==> config.mk <==
export PLATFORM = ihp-sg13g2
export DESIGN_NAME = regfile_mp
export DESIGN_NICKNAME = d
export VERILOG_FILES = /design/src/rtl/regfile_mp.sv
export SDC_FILE = /design/constraint.sdc
export NUM_CORES = 1
export LEC_CHECK = 0
export BUFFER_PORTS_ARGS = -buffer_cell sg13g2_buf_2
export CAP_MARGIN = 20
export CORE_MARGIN = 20
export CORE_UTILIZATION = 40
export CTS_CLUSTER_SIZE = 4
export DETAILED_ROUTE_END_ITERATION = 10
export GPL_TIMING_DRIVEN = 0
export SLEW_MARGIN = 30
export SYNTH_ARGS = -nofsm -noshare
export SYNTH_HDL_FRONTEND = slang
export SYNTH_SLANG_ARGS = --single-unit
==> constraint.sdc <==
create_clock -name clk -period 4.2 [get_ports clk]
set_input_delay 0.84 -clock clk [delete_from_list [all_inputs] [get_ports clk]]
set_output_delay 0.84 -clock clk [all_outputs]
set_load 0.005 [all_outputs]
==> src/rtl/regfile_mp.sv <==
// rtl/regfile_mp.sv - parametrised multi-read-port register file with bypass and clear sweep
// Reads are registered; a sequential sweep zeroes the array after reset or on clr_req.
module regfile_mp #(
  parameter int XLEN     = 32,
  parameter int NREG     = 32,
  parameter int NRD      = 2,
  parameter bit ZERO_REG = 1'b1
) (
  input  logic                            clk,
  input  logic                            rst_n,
  input  logic                            wr_en,
  input  logic [$clog2(NREG)-1:0]         wr_addr,
  input  logic [XLEN-1:0]                 wr_data,
  input  logic [NRD*$clog2(NREG)-1:0]     rd_addr,
  output logic [NRD*XLEN-1:0]             rd_data,
  input  logic                            clr_req,
  output logic                            clr_busy,
  output logic                            clr_done,
  output logic                            wr_drop
);

  localparam int              AW     = $clog2(NREG);
  localparam logic [AW:0]     NREG_W = (AW+1)'(NREG);
  localparam logic [AW-1:0]   LAST   = AW'(NREG-1);

  typedef enum logic {S_CLEAR, S_IDLE} state_t;

  state_t                 state_q, state_d;
  logic [AW-1:0]          cnt_q, cnt_d;
  logic                   wr_drop_q, wr_drop_d;
  logic [NRD*XLEN-1:0]    rd_data_q, rd_data_d;
  logic [XLEN-1:0]        mem_q [NREG];

  logic                   mem_we;
  logic [AW-1:0]          mem_waddr;
  logic [XLEN-1:0]        mem_wdata;
  logic                   busy;
  logic                   wr_in_range;
  logic                   wr_is_zero;
  logic                   wr_accept;

  assign busy        = (state_q == S_CLEAR);
  assign wr_in_range = ({1'b0, wr_addr} < NREG_W);
  assign wr_is_zero  = ZERO_REG && (wr_addr == '0);
  assign wr_accept   = wr_en && !busy && wr_in_range && !wr_is_zero;

  always_ff @(posedge clk or negedge rst_n) begin
    if (!rst_n) begin
      state_q   <= S_CLEAR;
      cnt_q     <= '0;
      wr_drop_q <= 1'b0;
      rd_data_q <= '0;
    end else begin
      state_q   <= state_d;
      cnt_q     <= cnt_d;
      wr_drop_q <= wr_drop_d;
      rd_data_q <= rd_data_d;
    end
  end

  // The array has no reset: the clear sweep is what zeroes it.
  always_ff @(posedge clk) begin
    if (mem_we) begin
      mem_q[mem_waddr] <= mem_wdata;
    end
  end

  always_comb begin
    state_d = state_q;
    cnt_d   = cnt_q;
    case (state_q)
      S_CLEAR: begin
        if (cnt_q == LAST) begin
          state_d = S_IDLE;
          cnt_d   = '0;
        end else begin
          cnt_d = cnt_q + AW'(1);
        end
      end
      S_IDLE: begin
        if (clr_req) begin
          state_d = S_CLEAR;
          cnt_d   = '0;
        end
      end
      default: begin
        state_d = S_CLEAR;
        cnt_d   = '0;
      end
    endcase
  end

  always_comb begin
    logic [AW-1:0] ra;
    ra        = '0;
    clr_done  = busy && (cnt_q == LAST);
    wr_drop_d = wr_en && (busy || !wr_in_range);
    mem_we    = busy || wr_accept;
    mem_waddr = busy ? cnt_q : wr_addr;
    mem_wdata = busy ? '0 : wr_data;
    rd_data_d = '0;
    // Write-first bypass only for writes that actually land in the array.
    for (int k = 0; k < NRD; k++) begin
      ra = rd_addr[k*AW +: AW];
      if (busy || !({1'b0, ra} < NREG_W) || (ZERO_REG && (ra == '0))) begin
        rd_data_d[k*XLEN +: XLEN] = '0;
      end else if (wr_accept && (wr_addr == ra)) begin
        rd_data_d[k*XLEN +: XLEN] = wr_data;
      end else begin
        rd_data_d[k*XLEN +: XLEN] = mem_q[ra];
      end
    end
  end

  assign clr_busy = busy;
  assign wr_drop  = wr_drop_q;
  assign rd_data  = rd_data_q;

endmodule

==> results of run 1 <==
==> placed cells by master, fill, tap and decap left out, drive strengths merged, types with 33 or more instances in the layout <==
cell type and n:
a22oi 33, nand2 597, nor2 204, buf 1504, o21ai 612, and2 73
nor4 42, tiehi 1024, nand3 54, nor3 123, mux2 620, dfrbpq 1095
or2 42, mux4 512
==> stage by stage <==
stage / setup slack [ps] / utilization, % / cell area (µm²)
3_3_place_gp: 1265 / 43.52 / 117800
3_5_place_dp: 174.8 / 44.76 / 121200
5_1_grt: 720.1 / 51.49 / 139400
6_report: 477.7 / 51.51 / 139400
2_1_floorplan: 2266 / - / 116900
4_1_cts: 796.9 / 51.49 / 139400
==> per-layer routing <==
layer	GRT usage [%]	part of all wire (%)	wire length, µm	up-vias
Metal4	4.322	12	52630	565
Metal1	-	-	-	21390
Metal5	1.176	3.0	12620	-
Metal2	33.56	39	164700	24560
Metal3	28.50	46	195300	3844
==> state kept, by name (all words and copies together), names as in the netlist <==
register	count
state_q	1
wr_drop	1
mem_q	1024
rd_data	64
cnt_q	5
==> kinds of logic after synthesis <==
family / synth area share [%]
flip-flops: 48.98
buffers and inverters: 8.325
XOR/XNOR: 0.1856
multiplexers: 28.09
AND/OR/NAND/NOR: 8.882
AO/OA/AOI/OAI: 5.534
other: 0.006627
==> critical path, delay by kind of cell <==
family                 cells  cell delay [ps]
muxes                      1              230
buffers and inverters      7             1910
and+or+nand+nor            4              890
==> worst max path at each step <==
stage                from                      to  slack (ps)
2_1_floorplan  wr_addr[1]  mem_q[5][10]$_DFFE_PP_        2270
3_3_place_gp   rd_addr[6]   rd_data[61]$_DFF_PN0_        1270
3_5_place_dp   rd_addr[5]   rd_data[49]$_DFF_PN0_         170
4_1_cts        rd_addr[5]   rd_data[54]$_DFF_PN0_         800
5_1_grt        rd_addr[2]   rd_data[28]$_DFF_PN0_         720
6_report       rd_addr[2]   rd_data[28]$_DFF_PN0_         480
==> synth_stat cells <==
cell type	instances	share of area, %
mux2_1	620	10
nor2b_2	5	0.058
inv_1	4	0.020
or3_1	6	0.070
inv_2	3	0.020
nand2b_1	7	0.058
buf_2	186	1.5
nand2_1	591	3.9
and3_2	1	0.012
nor3_1	122	1.0
a21oi_1	6	0.050
a21o_1	3	0.035
or4_1	11	0.15
dfrbpq_1	1095	49
nand3_1	54	0.45
xnor2_1	12	0.16
nor2_1	204	1.4
buf_8	106	2.3
nand2_2	6	0.060
tiehi	1	0.0066
xor2_1	2	0.027
nor3_2	1	0.015
buf_4	155	2.1
mux4_1	512	18
buf_1	68	0.45
nand4_1	9	0.089
o21ai_1	612	5.1
a21oi_2	4	0.053
nor4_1	42	0.42
buf_16	47	1.9
or2_1	42	0.35
a22oi_1	33	0.33
nor2b_1	11	0.091
and2_2	1	0.0099
and2_1	72	0.60
inv_4	1	0.0099
nand3b_1	16	0.19
==> final cells by class <==
type,count,area share [%]
sequential,1095,38.47
multi-input combinational,3005,33.53
clock buffer,401,13.04
buffer,562,6.500
tie,1024,5.330
timing repair buffer,541,3.034
antenna,13,0.05075
inverter,8,0.03904
clock inverter,1,0.003904
==> power by group <==
part	switching [µW]	internal, µW
clock network	5010	13800
registers	1060	17000
logic	3830	3540
==> run_results.csv, run 1 <==
group,metric,value,unit
sta,fin_tns_setup,0,ps
setup_path,regToRegSetupSlack,810,ps
final_layout,nFillCells,13960,
place,portBuffers,96,
detailed_routing,drc_errors,0,
clocking,clk_pin_slew_worst_paths,20,ps
detailed_routing,vias,50360,
setup_path,r2r-end,"mem_q[6][8]$_DFFE_PP_",
place,dp_hpwl,333.3,mm
pwr,finalPower,44310,µW
final_layout,instances_no_fill,6650,
logic_synthesis,yosysWarnings,1,
clocking,cts_resized,0,
sta,slew_violations,0,
setup_path,path_max_fanout,8,
final_layout,fin_nets,6643,
detailed_routing,ant_nets,0,
clocking,clock_path_buffers,4,
clocking,cts-root-buf,"buf_16",
worst_hold_path,hold_depth,1,
sta,whs,287.7,ps
setup_path,timing.rr.start,"state_q$_DFF_PN0_",
logic_synthesis,synth_area,109500,µm²
job,max-cap-violations,0,
clocking,cts_post_setup_buffers_inserted,0,
sta,rsz0062_at_grt,"false",
detailed_routing,finalWirelength,425.2,mm
floorplan,num_rows,137,
floorplan,io_pins,118,
sta,clock_skew,13.73,ps
floorplan,fp.coreArea,270700,µm²
detailed_routing,wl_per_cell,63.94,µm
setup_path,crit_arrival,3890,ps
clocking,clkSinkCount,1095,
sta,fin_crit_sh,88.63,%
floorplan,die_y,563.3,µm
global_routing,grt_max_degree,17,
sta,fin_crit,3722,ps
setup_path,slowest_stage,"buf_1",
sta,final-setup-viol-count,0,
final_layout,drive_gt1_share,15.38,%
worst_hold_path,hold_start,"mem_q[0][18]$_DFFE_PP_",
setup_path,setup.worst_path.end_class,"flop",
sta,fmax,0.2687,GHz
sta,worstMarginPinSlew,996.3,ps
detailed_routing,drt_pass1_iterations,5,
clocking,clk_latency,450,ps
sta,hold_viol_final,0,
detailed_routing,routed_via_density,7.572,
sta,slew_headroom,60.27,%
setup_path,path_cells,"buf_8, buf_8, buf_1, buf_8, buf_1, buf_4, buf_1, mux4_1, nor2_1, nor4_1, nor3_1, nor3_1",
place,place.gp.congestion,0.5655,
clocking,cts_buffers,355,
floorplan,dieArea,317300,µm²
setup_path,max_stage_delay,730,ps
worst_hold_path,min_to,"mem_q[0][18]$_DFFE_PP_",
clocking,ctsHtreeMaxLevel,6,
place,dp.cells,6235,
pwr,p_leak,9.439,µW
setup_path,start_kind,"primary input",
floorplan,nWellTaps,0,
global_routing,track_usage,16.72,%
setup_path,critPathRequiredTime,4370,ps
logic_synthesis,netlist_instances,4671,
global_routing,grt_pass1_vias,46640,
logic_synthesis,avgSynthCellArea,23.45,µm²
logic_synthesis,ys_seq_area_share,48.98,%
setup_path,crit_type,"in2reg",
logic_synthesis,yosysUniqueCellTypes,37,
global_routing,grt_pass1_wl,542.2,mm
setup_path,reg2regPathDepth,14,
pwr,worst_ir_drop_vdd,12.31,mV
run_status,status,"finished, violations left",
clocking,cts_tree,"built",
final_layout,multi_input_area,46750,µm²
run_status,violations,"fanout limit",
sta,drv_fanout,3,
final_layout,ff_latch_area,53640,µm²
global_routing,grt_overflow,0,
clocking,cts_hold_buffers,0,
detailed_routing,drt_iter0_markers,6516,
floorplan,die_w,563.3,µm
pwr,powerDensity,317.8,nW/µm²
final_layout,area_growth,27.32,%
logic_synthesis,ys_ff_latch,1095,
floorplan,initial_core_util,40.46,%
worst_hold_path,hp-class,"reg2reg",
global_routing,antenna_found_initial,15,
Power figures use the tool's default switching activity.
==> run 2: changes to the inputs <==
--- a/config.mk
+++ b/config.mk
@@ -7,8 +7,10 @@
 export LEC_CHECK = 0
 export BUFFER_PORTS_ARGS = -buffer_cell sg13g2_buf_2
 export CAP_MARGIN = 20
+export CORE_ASPECT_RATIO = 0.75
 export CORE_MARGIN = 20
 export CORE_UTILIZATION = 40
+export CTS_BUF_LIST = sg13g2_buf_4 sg13g2_buf_8
 export CTS_CLUSTER_SIZE = 4
 export DETAILED_ROUTE_END_ITERATION = 10
 export GPL_TIMING_DRIVEN = 0
==> run 2 against run 1 <==
Against the previous run: the flow still finishes with violations (fanout limit); sequential power barely moved; final cell count fell by 0.21%; power fell by 18%.
==> run_results.csv, run 2 (synthesized netlist as in run 1, its figures left out) <==
group,metric,value,unit
floorplan,fp.coreArea,271600,µm²
clocking,cts_resized,0,
detailed_routing,ant_nets,0,
pwr,finalPower,36400,µW
clocking,ctsHtreeMaxLevel,6,
detailed_routing,drt_pass1_iterations,5,
global_routing,grt_overflow,0,
detailed_routing,wl_metal3,207.2,mm
job,max-cap-violations,0,
setup_path,r2r-end,"mem_q[19][7]$_DFFE_PP_",
setup_path,path_max_fanout,8,
sta,clock_skew,14.77,ps
sta,fin_tns_setup,0,ps
detailed_routing,wl_per_cell,66.54,µm
sta,slew_violations,0,
detailed_routing,drc_errors,0,
run_status,status,"finished, violations left",
clocking,clk_pin_slew_worst_paths,20,ps
sta,final-setup-viol-count,0,
place,dp_hpwl,347.7,mm
floorplan,dieArea,317700,µm²
sta,hold_viol_final,0,
floorplan,die_w,644.2,µm
sta,fin_crit_sh,83.04,%
global_routing,grt_max_degree,17,
setup_path,crit_type,"in2reg",
final_layout,fin_nets,6640,
detailed_routing,metal4_length,46.59,mm
detailed_routing,dr.max_layer_used,"Metal5",
place,dpl_worst_slack,263.1,ps
floorplan,num_rows,119,
detailed_routing,routed_via_density,7.529,
global_routing,antenna_found_initial,7,
sta,fin_ws,712.4,ps
run_status,violations,"fanout limit",
detailed_routing,drt_iter0_markers,5364,
pwr,powerDensity,278.7,nW/µm²
setup_path,crit_end,"rd_data[57]$_DFF_PN0_",
sta,slew_headroom,60.64,%
detailed_routing,finalWirelength,441.6,mm
setup_path,start_kind,"primary input",
setup_path,timing.rr.start,"state_q$_DFF_PN0_",
worst_hold_path,hold_depth,1,
setup_path,setup.worst_path.end_class,"flop",
sta,whs,282.2,ps
global_routing,track_usage,17.35,%
sta,fmax,0.2867,GHz
clocking,cts-root-buf,"buf_8",
setup_path,critPathRequiredTime,4490,ps
place,portBuffers,96,
setup_path,regToRegSetupSlack,750,ps
setup_path,crit_path_start,"rd_addr[7]",
final_layout,layout_common_cells,"dfrbpq_1, tiehi, mux2_1",
setup_path,reg2regPathDepth,14,
clocking,clock_path_buffers,4,
sta,worstMarginPinSlew,986.8,ps
clocking,clkSinkCount,1095,
global_routing,grt_pass1_vias,47780,
final_layout,mostFrequentLayoutCell,"dfrbpq_1",
place,place.gp.congestion,0.5505,
sta,rsz0062_at_grt,"false",
detailed_routing,metal2_length,157.6,mm
floorplan,initial_core_util,40.32,%
pwr,worst_ir_drop_vdd,4.978,mV
final_layout,drive_gt1_share,15.36,%
global_routing,grt_pass1_wl,557.7,mm
floorplan,die_y,493.2,µm
clocking,cts_hold_buffers,0,
floorplan,io_pins,118,
setup_path,crit_arrival,3780,ps
clocking,cts_tree,"built",
sta,drv_fanout,1,
final_layout,area_growth,19.24,%
sta,fin_crit,3488,ps
clocking,clk_latency,510,ps
worst_hold_path,hp-class,"reg2reg",
final_layout,top_register,"mem_q",
pwr,p_leak,9.734,µW
clocking,cts_buffers,355,
floorplan,nWellTaps,0,
detailed_routing,vias,49960,
clocking,cts_post_setup_buffers_inserted,0,
final_layout,largest_register_ffs,1024,
run 2: layout make-up:
cell class                      instances  area, µm²
Clock buffer                          401       9458
Fill cell                           14910     141000
Buffer                                562       9063
Antenna cell                            2      10.89
Multi-Input combinational cell       3005      46750
Inverter                                8      54.43
Sequential cell                      1095      53640
Tie cell                             1024       7432
Clock inverter                          1      5.443
Timing Repair Buffer                  538       4177
run 2: worst max-delay path: stages:
cell	delay [ps]
buf_8	60
buf_1	200
buf_4	200
buf_1	570
buf_2	360
buf_1	610
mux4_1	210
nor2_1	50
nor4_1	260
nor3_1	90
nor3_1	310
run 2: layer usage:
metal,up-vias,global-route usage (%)
Metal1,21370,-
Metal2,24130,31.34
Metal3,3622,30.26
Metal4,848,3.911
Metal5,-,3.842
run 2: worst min-delay path by stage:
stage	start	to	slack [ps]
after floorplan	mem_q[0][0]$_DFFE_PP_	mem_q[0][0]$_DFFE_PP_	260
after global placement	mem_q[0][26]$_DFFE_PP_	mem_q[0][26]$_DFFE_PP_	270
after detailed placement	mem_q[0][29]$_DFFE_PP_	mem_q[0][29]$_DFFE_PP_	280
after CTS	mem_q[0][29]$_DFFE_PP_	mem_q[0][29]$_DFFE_PP_	280
after global routing	mem_q[0][25]$_DFFE_PP_	mem_q[0][25]$_DFFE_PP_	300
final	mem_q[0][29]$_DFFE_PP_	mem_q[0][29]$_DFFE_PP_	280
run 2: where the power goes:
group | switching, µW | internal (µW)
clock | 3810 | 6980
combinational | 3960 | 3540
sequential | 1080 | 17000
total | 8850 | 27500
run 2: per-stage QoR:
stage | instances | instance area (µm²) | util [%]
6_report | 6636 | 130600 | 48.08
3_3_place_gp | 5790 | 117800 | 43.37
2_1_floorplan | 5694 | 116900 | -
4_1_cts | 6634 | 130600 | 48.08
5_1_grt | 6635 | 130600 | 48.08
3_5_place_dp | 6232 | 121100 | 44.59
